--- config.mk ---
export PLATFORM = ihp-sg13g2
export DESIGN_NAME = memory_block_master
export DESIGN_NICKNAME = d
export VERILOG_FILES = /design/src/rtl/memory_master_pkg.sv /design/src/rtl/block_buffer.sv /design/src/rtl/memory_block_master.sv
export SDC_FILE = /design/constraint.sdc
export NUM_CORES = 1
export LEC_CHECK = 0
export ABC_AREA = 0
export BUFFER_PORTS_ARGS = -buffer_cell sg13g2_buf_4
export CORE_UTILIZATION = 45
export DETAILED_ROUTE_END_ITERATION = 8
export PLACE_DENSITY = 0.67
export SYNTH_ARGS = -nofsm -noshare
export SYNTH_HDL_FRONTEND = slang
export SYNTH_SLANG_ARGS = --single-unit
--- constraint.sdc ---
create_clock -name clock -period 2.2 [get_ports clock]
set_input_delay 0.66 -clock clock [delete_from_list [all_inputs] [get_ports clock]]
set_output_delay 0.66 -clock clock [all_outputs]
set_load 0.01 [all_outputs]
--- src/rtl/memory_master_pkg.sv ---
// Shared types and helpers for the block-transfer memory master.
package memory_master_pkg;

    typedef enum logic [1:0] {IDLE, ACCESS, GAP} state_t;

    // Counter width able to hold TIMEOUT-1; never narrower than one bit.
    function automatic int timeout_width(input int timeout);
        return (timeout <= 2) ? 1 : $clog2(timeout);
    endfunction

endpackage

--- src/rtl/block_buffer.sv ---
// BLOCK_SIZE x DATA_WIDTH word buffer shared by the client and the transfer engine.
module block_buffer #(
    parameter int DATA_WIDTH  = 16,
    parameter int BLOCK_SIZE  = 4,
    parameter int INDEX_WIDTH = $clog2(BLOCK_SIZE)
) (
    input  logic                   clock,
    input  logic                   busy_i,
    input  logic [INDEX_WIDTH-1:0] client_idx_i,
    input  logic [DATA_WIDTH-1:0]  client_wdata_i,
    input  logic                   client_we_i,
    output logic [DATA_WIDTH-1:0]  client_rdata_o,
    input  logic [INDEX_WIDTH-1:0] master_widx_i,
    input  logic [DATA_WIDTH-1:0]  master_wdata_i,
    input  logic                   master_we_i,
    input  logic [INDEX_WIDTH-1:0] master_ridx_i,
    output logic [DATA_WIDTH-1:0]  master_rdata_o
);

    logic [DATA_WIDTH-1:0]  mem_q [BLOCK_SIZE];
    logic                   we;
    logic [INDEX_WIDTH-1:0] widx;
    logic [DATA_WIDTH-1:0]  wdata;

    // The transfer engine owns the write port for the whole time it is busy.
    always_comb begin
        we    = busy_i ? master_we_i    : client_we_i;
        widx  = busy_i ? master_widx_i  : client_idx_i;
        wdata = busy_i ? master_wdata_i : client_wdata_i;
    end

    always_ff @(posedge clock) begin
        if (we) begin
            mem_q[widx] <= wdata;
        end
    end

    assign client_rdata_o = mem_q[client_idx_i];
    assign master_rdata_o = mem_q[master_ridx_i];

endmodule

--- src/rtl/memory_block_master.sv ---
// Block-transfer initiator: moves BLOCK_SIZE consecutive words between the
// internal buffer and a handshaking word RAM, with a per-word timeout.
//
//   state  | meaning
//   IDLE   | waiting for request; done pulses here after a transfer
//   ACCESS | one enable high, waiting for functionComplete or timeout
//   GAP    | one cycle with both enables low before the next word
module memory_block_master
    import memory_master_pkg::*;
#(
    parameter int ADDRESS_WIDTH = 16,
    parameter int DATA_WIDTH    = 16,
    parameter int BLOCK_SIZE    = 4,
    parameter int TIMEOUT       = 64,
    parameter int INDEX_WIDTH   = $clog2(BLOCK_SIZE)
) (
    input  logic                     clock,
    input  logic                     reset,
    output logic [ADDRESS_WIDTH-1:0] address,
    output logic [DATA_WIDTH-1:0]    dataOut,
    output logic                     readEnabled,
    output logic                     writeEnabled,
    input  logic [DATA_WIDTH-1:0]    dataIn,
    input  logic                     functionComplete,
    input  logic                     request,
    input  logic                     write,
    input  logic [ADDRESS_WIDTH-1:0] baseAddress,
    output logic                     busy,
    output logic                     done,
    output logic                     error,
    input  logic [INDEX_WIDTH-1:0]   bufferIndex,
    input  logic [DATA_WIDTH-1:0]    bufferWriteData,
    input  logic                     bufferWriteEnable,
    output logic [DATA_WIDTH-1:0]    bufferReadData
);

    localparam int TW = timeout_width(TIMEOUT);

    state_t                   state_q, state_d;
    logic                     write_q, write_d;
    logic [ADDRESS_WIDTH-1:0] addr_q, addr_d;
    logic [DATA_WIDTH-1:0]    dout_q, dout_d;
    logic                     rd_en_q, rd_en_d;
    logic                     wr_en_q, wr_en_d;
    logic [INDEX_WIDTH-1:0]   idx_q, idx_d;
    logic [TW-1:0]            tmo_q, tmo_d;
    logic                     done_q, done_d;
    logic                     err_q, err_d;

    logic                     m_we;
    logic [INDEX_WIDTH-1:0]   m_ridx;
    logic [DATA_WIDTH-1:0]    m_rdata;

    assign busy = (state_q != IDLE);

    block_buffer #(
        .DATA_WIDTH (DATA_WIDTH),
        .BLOCK_SIZE (BLOCK_SIZE),
        .INDEX_WIDTH(INDEX_WIDTH)
    ) u_buffer (
        .clock         (clock),
        .busy_i        (busy),
        .client_idx_i  (bufferIndex),
        .client_wdata_i(bufferWriteData),
        .client_we_i   (bufferWriteEnable),
        .client_rdata_o(bufferReadData),
        .master_widx_i (idx_q),
        .master_wdata_i(dataIn),
        .master_we_i   (m_we),
        .master_ridx_i (m_ridx),
        .master_rdata_o(m_rdata)
    );

    always_comb begin
        state_d = state_q;
        write_d = write_q;
        addr_d  = addr_q;
        dout_d  = dout_q;
        rd_en_d = rd_en_q;
        wr_en_d = wr_en_q;
        idx_d   = idx_q;
        tmo_d   = tmo_q;
        done_d  = 1'b0;
        err_d   = err_q;
        m_we    = 1'b0;
        m_ridx  = idx_q + INDEX_WIDTH'(1);
        case (state_q)
            IDLE: begin
                m_ridx = '0;
                if (request) begin
                    write_d = write;
                    addr_d  = baseAddress;
                    if (write) dout_d = m_rdata;
                    rd_en_d = ~write;
                    wr_en_d = write;
                    idx_d   = '0;
                    tmo_d   = '0;
                    err_d   = 1'b0;
                    state_d = ACCESS;
                end
            end
            ACCESS: begin
                tmo_d = tmo_q + TW'(1);
                if (functionComplete) begin
                    m_we    = ~write_q;
                    rd_en_d = 1'b0;
                    wr_en_d = 1'b0;
                    tmo_d   = '0;
                    if (idx_q == INDEX_WIDTH'(BLOCK_SIZE - 1)) begin
                        done_d  = 1'b1;
                        state_d = IDLE;
                    end else begin
                        state_d = GAP;
                    end
                end else if (tmo_q == TW'(TIMEOUT - 1)) begin
                    rd_en_d = 1'b0;
                    wr_en_d = 1'b0;
                    tmo_d   = '0;
                    err_d   = 1'b1;
                    done_d  = 1'b1;
                    state_d = IDLE;
                end
            end
            GAP: begin
                idx_d   = idx_q + INDEX_WIDTH'(1);
                addr_d  = addr_q + ADDRESS_WIDTH'(1);
                if (write_q) dout_d = m_rdata;
                rd_en_d = ~write_q;
                wr_en_d = write_q;
                state_d = ACCESS;
            end
            default: state_d = IDLE;
        endcase
    end

    always_ff @(posedge clock or negedge reset) begin
        if (!reset) begin
            state_q <= IDLE;
            write_q <= 1'b0;
            addr_q  <= '0;
            dout_q  <= '0;
            rd_en_q <= 1'b0;
            wr_en_q <= 1'b0;
            idx_q   <= '0;
            tmo_q   <= '0;
            done_q  <= 1'b0;
            err_q   <= 1'b0;
        end else begin
            state_q <= state_d;
            write_q <= write_d;
            addr_q  <= addr_d;
            dout_q  <= dout_d;
            rd_en_q <= rd_en_d;
            wr_en_q <= wr_en_d;
            idx_q   <= idx_d;
            tmo_q   <= tmo_d;
            done_q  <= done_d;
            err_q   <= err_d;
        end
    end

    assign address      = addr_q;
    assign dataOut      = dout_q;
    assign readEnabled  = rd_en_q;
    assign writeEnabled = wr_en_q;
    assign done         = done_q;
    assign error        = err_q;

endmodule

==> results.tsv, run 1 <==
stage	metric	value	unit
logic_synthesis	yosys_warnings	1	
floorplan	io_pins	109	
critical_path	critPathKind	in -> out	
power	p_leak	716.8	nW
floorplan	die_y	190.1	µm
logic_synthesis	synth_mux_area_share	24.90	%
critical_path	worstSetupEndpointType	output port	
timing	fin_worst_skew	0.003361	ns
timing	worstMarginPinSlew	0.3670	ns
logic_synthesis	synth_compound_area_share	9.309	%
clock_network	numCtsBuffers	17	
logic_synthesis	synth_comb_area_leader	multiplexers	
placed_design	gp_congestion	0.4997	
logic_synthesis	synth_area	10830	µm²
routing	vias	4641	
clock_network	cts_max_path_buffers	2	
timing	setup_tns	0	ns
cells_and_area	area_delta_synth_final	25.29	%
global_routing	first_global_vias	4861	
cells_and_area	final_area	13570	µm²
logic_synthesis	ys.flop_type	dfrbpq_1	
floorplan	taps	0	
routing	viasPerCell	6.393	
logic_synthesis	synth.area.top_cells	dfrbpq_1 (50%), mux2_1 (19%), mux4_1 (5.6%)	
floorplan	rows	40	
timing	max_freq	0.5100	GHz
cells_and_area	drive_above_1_share	18.46	%
clock_network	root_buffer	buf_8	
hold_path	hp-class	reg -> reg	
global_routing	antenna_found_initial	0	
logic_synthesis	synth_top_area_share	50.22	%
power	power_density	676.9	nW/µm²
critical_path	path_max_fanout	8	
cells_and_area	n_antenna_cell	0	
logic_synthesis	yosysUniqueCellTypes	32	
clock_network	cts_max_level	4	
cells_and_area	num-fill-cells	1195	
global_routing	grt_pass1_wl	35.18	mm
critical_path	cp-start-kind	primary input	
routing	wl_per_cell	31.31	µm
power	ir_drop	7.870	mV
floorplan	die_w	190.1	µm
status	violations	max-fanout violations	
clock_network	clkLatencyLatePin	0.30	ns
clock_network	cts_resized	0	
global_routing	grt_start_max_net_pins	17	
floorplan	core_area	23370	µm²
timing	finalCriticalPeriod	1.961	ns
logic_synthesis	synth-xor-area-share	0.1341	%
timing	finalMaxSlewViolations	0	
logic_synthesis	synthSimpleGateAreaFrac	10.09	%
placed_design	place_area	12810	µm²
routing	routed_wl	22.73	mm
routing	first_pass_iters	4	
logic_synthesis	synth_seq_area_share	50.22	%
routing	first_iter_violations	297	
clock_network	cts-hold-fix-buffers	0	
clock_network	cts_tree	built	
logic_synthesis	synth-seq-cells	111	
timing	drv_fanout	1	
critical_path	cp_data_required_time	1.54	ns
timing	final_hold_viol_count	0	
power	p_total	0.009184	W
floorplan	die-area	36150	µm²
clock_network	postCtsSetupBuffers	0	
timing	period_share	89.13	%
timing	rsz0062_at_grt	no	
floorplan	start_util	46.34	%
global_routing	grt_usage	8.578	%
clock_network	path_clk_slew	0.03	ns
routing	ant_nets	0	
logic_synthesis	avgSynthCellArea	20.78	µm²
logic_synthesis	yosys.area.top_type	dfrbpq_1	
placed_design	dp_hpwl	18.08	mm
critical_path	worst_ep_arrival_time	1.30	ns
job	maxCapViolations	0	
timing	setup_slack	0.2391	ns
clock_network	cts_num_sinks	111	
timing	finalSetupViolations	0	
timing	worst_slew_margin_rel	85.36	%
placed_design	dp_worst_setup_slack	0.2033	ns
status	status	complete, but fails checks	
logic_synthesis	syn_inst	521	
cells_and_area	nets	783	
routing	drc	0	
placed_design	io_buffers	108	
global_routing	overflow	0	
==> per-stage QoR <==
| step | std cells | hold WS [ns] | utilization [%] |
|---|---|---|---|
| final | 726 | 0.3090 | 58.05 |
| after detailed placement | 708 | 0.3083 | 54.82 |
| after CTS | 726 | 0.3111 | 58.05 |
| after floorplan | 584 | 0.2823 | - |
| after global routing | 726 | 0.3289 | 58.05 |
| after global placement | 708 | 0.2948 | 54.82 |
==> cells in the mapped netlist, types with 12 or more instances <==
master and instances:
mux2_1 115, a21oi_1 14, a22oi_1 22, nor3_1 20, buf_2 16, mux4_1 16, nand3_1 12, o21ai_1 59
nand2_1 21, dfrbpq_1 111, buf_1 15, nor2_1 19
==> cell families (layout without fill, tap and decap cells) <==
family,after synthesis,count (layout)
flip-flops,111,111
AO/OA/AOI/OAI,103,103
other,1,64
buffers and inverters,55,197
XOR/XNOR,1,1
AND/OR/NAND/NOR,119,119
multiplexers,131,131
==> final cells by class <==
| type | instances | area, µm² | share of cell area, % |
|---|---|---|---|
| clock buffer | 17 | 749.3 | 5.524 |
| tie | 64 | 464.5 | 3.424 |
| sequential | 111 | 5438 | 40.08 |
| multi-input combinational | 354 | 4812 | 35.47 |
| inverter | 12 | 67.13 | 0.4948 |
| clock inverter | 1 | 5.443 | 0.04012 |
| timing repair buffer | 167 | 2030 | 14.97 |
==> worst paths after layout <==
| check | startpoint | endpoint | slack [ns] | depth (start not counted) |
|---|---|---|---|---|
| min | idx_q[1] | idx_q[1] | 0.31 | 2 |
| min reg2reg | idx_q[1] | idx_q[1] | 0.31 | 2 |
| max in group asynchronous | reset | dataOut[8] | 1.10 | 3 |
| max | bufferIndex[0] | bufferReadData[4] | 0.24 | 4 |
| min in group asynchronous | reset | state_q[0] | 0.56 | 1 |
| max reg2reg | state_q[1] | u_buffer.mem_q[1][0] | 0.59 | 6 |
==> report_power, final <==
part           switching, W  internal [W]
Clock              0.000550       0.00109
Combinational       0.00132       0.00166
Sequential         0.000534       0.00402
==> metal layers <==
layer / routed length (µm) / vias up / GRT usage [%]
Metal5: 6 / - / 0
Metal4: 652 / 6 / 0.1606
Metal1: - / 2369 / -
Metal3: 9971 / 121 / 13.21
Metal2: 12100 / 2145 / 21.91
==> critical path, stage by stage <==
cell	delay (ns)
buf_4	0.14
buf_2	0.17
mux4_1	0.25
buf_4	0.08
==> state kept, by name, indices dropped and copies added (netlist names) <==
| name | count |
|---|---|
| writeEnabled | 1 |
| tmo_q | 6 |
| state_q | 2 |
| readEnabled | 1 |
| write_q | 1 |
| u_buffer.mem_q | 64 |
| idx_q | 2 |
| dataOut | 16 |
| done | 1 |
| address | 16 |
| error | 1 |
==> layout by cell type (no fill, tap or decap), drive strengths merged, types with 12 or more instances in the layout <==
cell / instances
a21oi: 14
a22oi: 22
buf: 184
dfrbpq: 111
inv: 13
mux2: 115
mux4: 16
nand2: 21
nand3: 12
nor2: 21
nor3: 20
o21ai: 59
tiehi: 64
(Power assumes the default switching activity.)
==> run 2, diff against run 1 <==
Clock period 2.2 ns to 2.3 ns, I/O delays scaled along.
==> run 2 against run 1 <==
Against the previous run:
- utilization shrank 0.19 points
- non-clock buffer count shrank 4
- clock skew shrank 0.00077 ns
- flip-flop and latch count is the same
- wire length shrank 1.8%
- count of clock-buffer cells in the layout is the same
- the flow still finishes with violations (max-fanout violations)
- largest cell class unchanged
- cell count shrank 0.55%
==> results.tsv, run 2 (synthesized netlist as in run 1, its figures left out) <==
stage	metric	value	unit	change
critical_path	r2r_slack	0.66	ns	+0.07 ns
cells_and_area	area_delta_synth_final	24.88	%	
clock_network	postCtsSetupBuffers	0		unchanged
timing	final_hold_viol_count	0		unchanged
timing	finalMaxSlewViolations	0		unchanged
power	p_int	0.006473	W	-4.5%
clock_network	cts_resized	0		unchanged
timing	finalSetupViolations	0		unchanged
global_routing	antenna_found_initial	0		unchanged
clock_network	cts_num_sinks	111		unchanged
timing	setup_tns	0	ns	unchanged
floorplan	io_pins	109		unchanged
floorplan	start_util	46.34	%	unchanged
critical_path	critPathKind	in -> out		
power	p_leak	717.2	nW	about the same
routing	vias	4615		-0.56%
timing	fin_worst_skew	0.002591	ns	-0.0007697 ns
critical_path	crit_path_frequent_cell	buf_4		
critical_path	path_max_fanout	8		unchanged
clock_network	path_clk_slew	0.03	ns	about the same
floorplan	rows	40		unchanged
critical_path	worst_ep_arrival_time	1.32	ns	+0.02 ns
global_routing	grt_pass1_wl	34.37	mm	-2.3%
floorplan	core_area	23370	µm²	unchanged
global_routing	first_global_vias	4843		-0.37%
routing	routed_wl	22.32	mm	-1.8%
clock_network	cts-hold-fix-buffers	0		unchanged
cells_and_area	final_core_util	57.86	%	-0.19 points
placed_design	dp_hpwl	17.63	mm	-2.5%
cells_and_area	nets	779		-0.51%
cells_and_area	multiInputGateArea	4812	µm²	unchanged
floorplan	die_y	190.1	µm	unchanged
cells_and_area	final_area	13520	µm²	-0.32%
cells_and_area	largest_reg_flops	64		unchanged
global_routing	grt_start_max_net_pins	17		unchanged
critical_path	worstSetupEndpointType	output port		
power	p_comb_share	32.5	%	about the same
power	netSwitchingFraction	26.01	%	-0.21 points
clock_network	cts_max_path_buffers	2		unchanged
power	ir_drop	6.465	mV	-18%
status	status	complete, but fails checks		
timing	worstMarginPinSlew	0.3912	ns	+0.02417 ns
routing	wl_per_cell	30.92	µm	-1.2%
cells_and_area	n_antenna_cell	0		unchanged
floorplan	taps	0		unchanged
global_routing	grt_usage	8.364	%	-0.21 points
timing	drv_fanout	1		unchanged
timing	holdWs	0.2934	ns	-0.01565 ns
placed_design	io_buffers	108		unchanged
placed_design	place_area	12770	µm²	-0.34%
critical_path	cp_data_required_time	1.61	ns	+0.07 ns
global_routing	overflow	0		unchanged
power	p_total	0.008749	W	-4.7%
routing	first_iter_violations	281		-5.4%
routing	drc	0		unchanged
timing	max_freq	0.4963	GHz	
job	maxCapViolations	0		unchanged
clock_network	cts_max_level	4		unchanged
cells_and_area	seq_area	5438	µm²	unchanged
routing	viasPerCell	6.392		about the same
critical_path	cp_slowest_cell	mux4_1		
routing	ant_nets	0		unchanged
placed_design	gp_congestion	0.5003		+0.12%
power	power_density	647.0	nW/µm²	-4.4%
clock_network	numCtsBuffers	17		unchanged
power	p_seq_share	49.6	%	about the same
cells_and_area	drive_above_1_share	18.56	%	+0.10 points
timing	finalCriticalPeriod	2.015	ns	
routing	first_pass_iters	4		unchanged
power	pwr-share-clk	17.9	%	about the same
cells_and_area	layout_commonest_cell	mux2_1		
floorplan	die_w	190.1	µm	unchanged
clock_network	cts_tree	built		
timing	worst_slew_margin_rel	84.40	%	-0.96 points
cells_and_area	layout_common_cells	mux2_1 (115), dfrbpq_1 (111), buf_4 (110), tiehi (64), o21ai_1 (59)		
timing	rsz0062_at_grt	no		
floorplan	die-area	36150	µm²	unchanged
clock_network	clkLatencyLatePin	0.30	ns	about the same
clock_network	root_buffer	buf_8		
status	violations	max-fanout violations		
cells_and_area	num-fill-cells	1199		+0.33%
critical_path	path_cells	buf_4 -> buf_4 -> mux4_1 -> buf_4		
hold_path	hp-class	reg -> reg		
power	switching_power	0.002276	W	-5.5%
critical_path	cp-start-kind	primary input		
critical_path	critPathMaxStageDelay	0.28	ns	+0.03 ns
timing	period_share	87.60	%	
cells_and_area	top_register	u_buffer.mem_q		
-- run 2: cell type report --
| cell class | count | share of cell area (%) |
|---|---|---|
| Clock buffer | 17 | 5.541 |
| Clock inverter | 1 | 0.04025 |
| Inverter | 12 | 0.4964 |
| Multi-Input combinational cell | 354 | 35.58 |
| Sequential cell | 111 | 40.21 |
| Tie cell | 64 | 3.435 |
| Timing Repair Buffer | 163 | 14.69 |
-- run 2: per-stage QoR --
step,worst slack [ns],instances
finish,0.2852,722
floorplan,0.2714,584
global route,0.2405,722
CTS,0.2654,722
detailed placement,0.2626,704
global placement,0.2845,704
-- run 2: power groups by stage --
stage | Sequential, W | Clock [W] | Combinational (W)
2_1_floorplan | 0.00423 | 0 | 0.00190
3_3_place_gp | 0.00434 | 0 | 0.00280
3_5_place_dp | 0.00436 | 0 | 0.00285
4_1_cts | 0.00434 | 0.00159 | 0.00287
5_1_grt | 0.00443 | 0.00166 | 0.00310
6_report | 0.00434 | 0.00156 | 0.00284
-- run 2: worst paths after layout --
| check | start | to | cells past startpoint |
|---|---|---|---|
| min in group asynchronous | reset | address[6] | 1 |
| max | bufferIndex[0] | bufferReadData[9] | 4 |
| max in group asynchronous | reset | dataOut[13] | 3 |
| min | idx_q[1] | idx_q[1] | 2 |
| min reg2reg | idx_q[1] | idx_q[1] | 2 |
| max reg2reg | state_q[1] | u_buffer.mem_q[2][2] | 7 |
-- run 2: routing by layer --
layer,global-route usage [%],vias up,wire length (µm)
Metal5,0,-,0
Metal4,0.06178,0,525
Metal3,13.15,91,9932
Metal2,21.10,2169,11870
Metal1,-,2355,-
-- run 2: critical path, delay by kind of cell --
kind | cells | cell delay, ns
muxes | 1 | 0.28
buffers and inverters | 3 | 0.35
==> run 3, diff against run 2 <==
Settings changed: SYNTH_HIERARCHICAL from default to 1.
==> run 3 against run 2 <==
Against the previous run:
- design area down 0.36%
- critical path depth unchanged
- flip-flop and latch count did not move
- largest power group unchanged
- die area increased by 0.26%
- area after synthesis increased by 0.32%
- global-route usage is 0.38 points lower
- the flow still finishes with violations (max-fanout violations)
- synthesized cell count fell by 11%
- clock skew about the same
- power is 0.79% higher
- maximum frequency is 0.75% higher
- wire length down 5.8%
==> results.tsv, run 3 <==
stage	metric	value	unit	change
clock_network	numCtsBuffers	17		unchanged
routing	first_iter_violations	228		-19%
cells_and_area	layoutNonFillerInstCount	668		-7.5%
critical_path	cp_slowest_cell	mux4_1		
timing	period_share	86.95	%	-0.65 points
placed_design	dpl.cell_count	650		-7.7%
cells_and_area	top_register	u_buffer/mem_q		
logic_synthesis	synth_seq_area_share	50.06	%	-0.16 points
global_routing	grt_usage	7.982	%	-0.38 points
clock_network	cts_num_sinks	111		unchanged
placed_design	dp_hpwl	16.12	mm	-8.6%
cells_and_area	largest_reg_flops	64		unchanged
logic_synthesis	avgSynthCellArea	23.46	µm²	+13%
power	p_leak	724.9	nW	+1.1%
routing	wl_per_cell	31.47	µm	+1.8%
clock_network	cts_resized	0		unchanged
critical_path	r2r_start	state_q[1]		
timing	rsz0062_at_grt	no		
cells_and_area	n_antenna_cell	0		unchanged
power	p_total	0.008818	W	+0.79%
critical_path	crit_path_frequent_cell	buf_4		
clock_network	cts_max_path_buffers	2		unchanged
routing	vias	4156		-9.9%
floorplan	io_pins	109		unchanged
cells_and_area	drive_above_1_share	23.65	%	+5.1 points
placed_design	gp_congestion	0.5149		+2.9%
logic_synthesis	synth-seq-cells	111		unchanged
logic_synthesis	yosys_warnings	4		+3
global_routing	antenna_found_initial	0		unchanged
clock_network	cts_max_level	4		unchanged
timing	fin_worst_skew	0.002796	ns	+0.0002050 ns
clock_network	path_clk_slew	0.03	ns	about the same
critical_path	cp_data_required_time	1.61	ns	about the same
status	status	complete, but fails checks		
cells_and_area	nets	725		-6.9%
global_routing	first_global_vias	4617		-4.7%
routing	first_pass_iters	4		unchanged
timing	finalMaxSlewViolations	0		unchanged
floorplan	start_util	46.34	%	about the same
logic_synthesis	ys.flop_type	dfrbpq_1		
status	violations	max-fanout violations		
critical_path	critPathMaxStageDelay	0.28	ns	about the same
cells_and_area	layout_common_cells	dfrbpq_1 (111), buf_4 (110), mux2_1 (80), tiehi (64), buf_1 (39)		
critical_path	path_cells	buf_4 -> buf_4 -> mux4_1 -> buf_4		
floorplan	die_w	190.4	µm	+0.13%
logic_synthesis	yosysUniqueCellTypes	37		+16%
critical_path	worstSetupEndpointType	output port		
global_routing	grt_pass1_wl	32.77	mm	-4.7%
timing	worstMarginPinSlew	0.5465	ns	+0.1553 ns
critical_path	path_max_fanout	8		unchanged
cells_and_area	layout_commonest_cell	dfrbpq_1		
logic_synthesis	syn_inst	463		-11%
timing	final_hold_viol_count	0		unchanged
floorplan	taps	0		unchanged
placed_design	io_buffers	108		unchanged
critical_path	critPathCapture	bufferReadData[0]		
job	maxCapViolations	0		unchanged
timing	setup_slack	0.3001	ns	+0.01494 ns
placed_design	dp_worst_setup_slack	0.3012	ns	+0.03853 ns
clock_network	clkLatencyLatePin	0.30	ns	about the same
critical_path	cp-startpoint	bufferIndex[0]		
routing	routed_wl	21.03	mm	-5.8%
timing	drv_fanout	1		unchanged
floorplan	die_y	190.4	µm	+0.13%
critical_path	worst_ep_arrival_time	1.31	ns	about the same
floorplan	core_area	23440	µm²	+0.31%
timing	worst_slew_margin_rel	78.21	%	-6.2 points
clock_network	postCtsSetupBuffers	0		unchanged
routing	viasPerCell	6.222		-2.7%
timing	max_freq	0.5000	GHz	+0.75%
cells_and_area	area_delta_synth_final	24.04	%	
routing	ant_nets	0		unchanged
logic_synthesis	synth_common_cells	dfrbpq_1 (111), mux2_1 (80), mux4_1 (32)		
critical_path	critPathKind	in -> out		
timing	finalSetupViolations	0		unchanged
critical_path	cp-start-kind	primary input		
floorplan	rows	40		unchanged
critical_path	regToRegEndpoint	dataOut[7]		
critical_path	r2r_slack	0.60	ns	-0.06 ns
critical_path	reg2reg_depth	7		unchanged
global_routing	overflow	0		unchanged
clock_network	cts-hold-fix-buffers	0		unchanged
logic_synthesis	synth_area	10860	µm²	+0.32%
routing	drc	0		unchanged
global_routing	grt_start_max_net_pins	17		unchanged
power	power_density	654.5	nW/µm²	+1.2%
logic_synthesis	yosysMostFrequentCell	dfrbpq_1		
clock_network	root_buffer	buf_8		
logic_synthesis	yosys.area.top_type	dfrbpq_1		
floorplan	die-area	36240	µm²	+0.26%
logic_synthesis	synth.area.top_cells	dfrbpq_1 (50%), mux2_1 (13%), mux4_1 (11%)		
hold_path	hp-class	reg -> reg		
timing	finalCriticalPeriod	2.000	ns	-0.01494 ns
clock_network	cts_tree	built		
power	ir_drop	7.623	mV	+18%
timing	setup_tns	0	ns	unchanged
logic_synthesis	synth_top_area_share	50.06	%	-0.16 points
[run 3: cell count changes in the layout (fill, tap and decap cells not counted), moves of 4 or more]
cell / change
nor3_1: -6
buf_1: -11
and2_1: +4
nand2_1: -6
a221oi_1: +4
mux2_2: +18
mux4_1: +16
o21ai_1: -39
nor4_1: -4
a22oi_1: -15
mux2_1: -35
[run 3: how the worst min path moves through the flow]
stage / depth (start not counted) / from / endpoint / slack (ns)
finish: 2 / error / error / 0.30
global route: 1 / dataOut[11] / dataOut[11] / 0.33
CTS: 2 / error / error / 0.31
detailed placement: 1 / idx_q[1] / state_q[1] / 0.29
global placement: 1 / idx_q[1] / state_q[1] / 0.30
floorplan: 2 / tmo_q[3] / tmo_q[3] / 0.28
[run 3: report_power, final]
group	switching [W]	internal (W)	total [W]
sequential	0.000526	0.00385	0.00438
combinational	0.00112	0.00175	0.00287
clock	0.000527	0.00104	0.00157
[run 3: final cells by class]
cell class / count / area, µm²
fillers: 1201 / 9968
flip-flops and latches: 111 / 5438
multi-input cells: 307 / 4815
repair buffers: 154 / 1925
clock buffers: 17 / 749.3
tie cells: 64 / 464.5
inverters: 14 / 76.20
clock inverters: 1 / 5.443
[run 3: critical path, delay by kind of cell]
kind / cells / cell delay, ns
buffers and inverters: 3 / 0.34
multiplexers: 1 / 0.28
[run 3: kinds of logic (layout without fill, tap and decap cells)]
logic type	after synthesis	after routing	synth area share, %
compound gates	57	57	5.493
xor+xnor	5	5	0.6681
buf+inv	44	186	5.545
flops	111	111	50.06
mux	130	130	27.89
other cells	1	64	0.06681
simple gates	115	115	10.27
[run 3: stage by stage]
| stage | utilization [%] | hold slack [ns] | instance area [µm²] |
|---|---|---|---|
| global placement | 54.26 | 0.3019 | 12720 |
| finish | 57.48 | 0.3016 | 13470 |
| CTS | 57.48 | 0.3079 | 13470 |
| global route | 57.48 | 0.3286 | 13470 |
| floorplan | - | 0.2841 | 11320 |
| detailed placement | 54.26 | 0.2915 | 12720 |
[run 3: metal layers]
layer	up-vias	wire length [µm]	GRT usage (%)
Metal3	56	9776	13.25
Metal5	-	0	0
Metal4	0	281	0.03686
Metal2	1905	10970	19.24
Metal1	2195	-	-
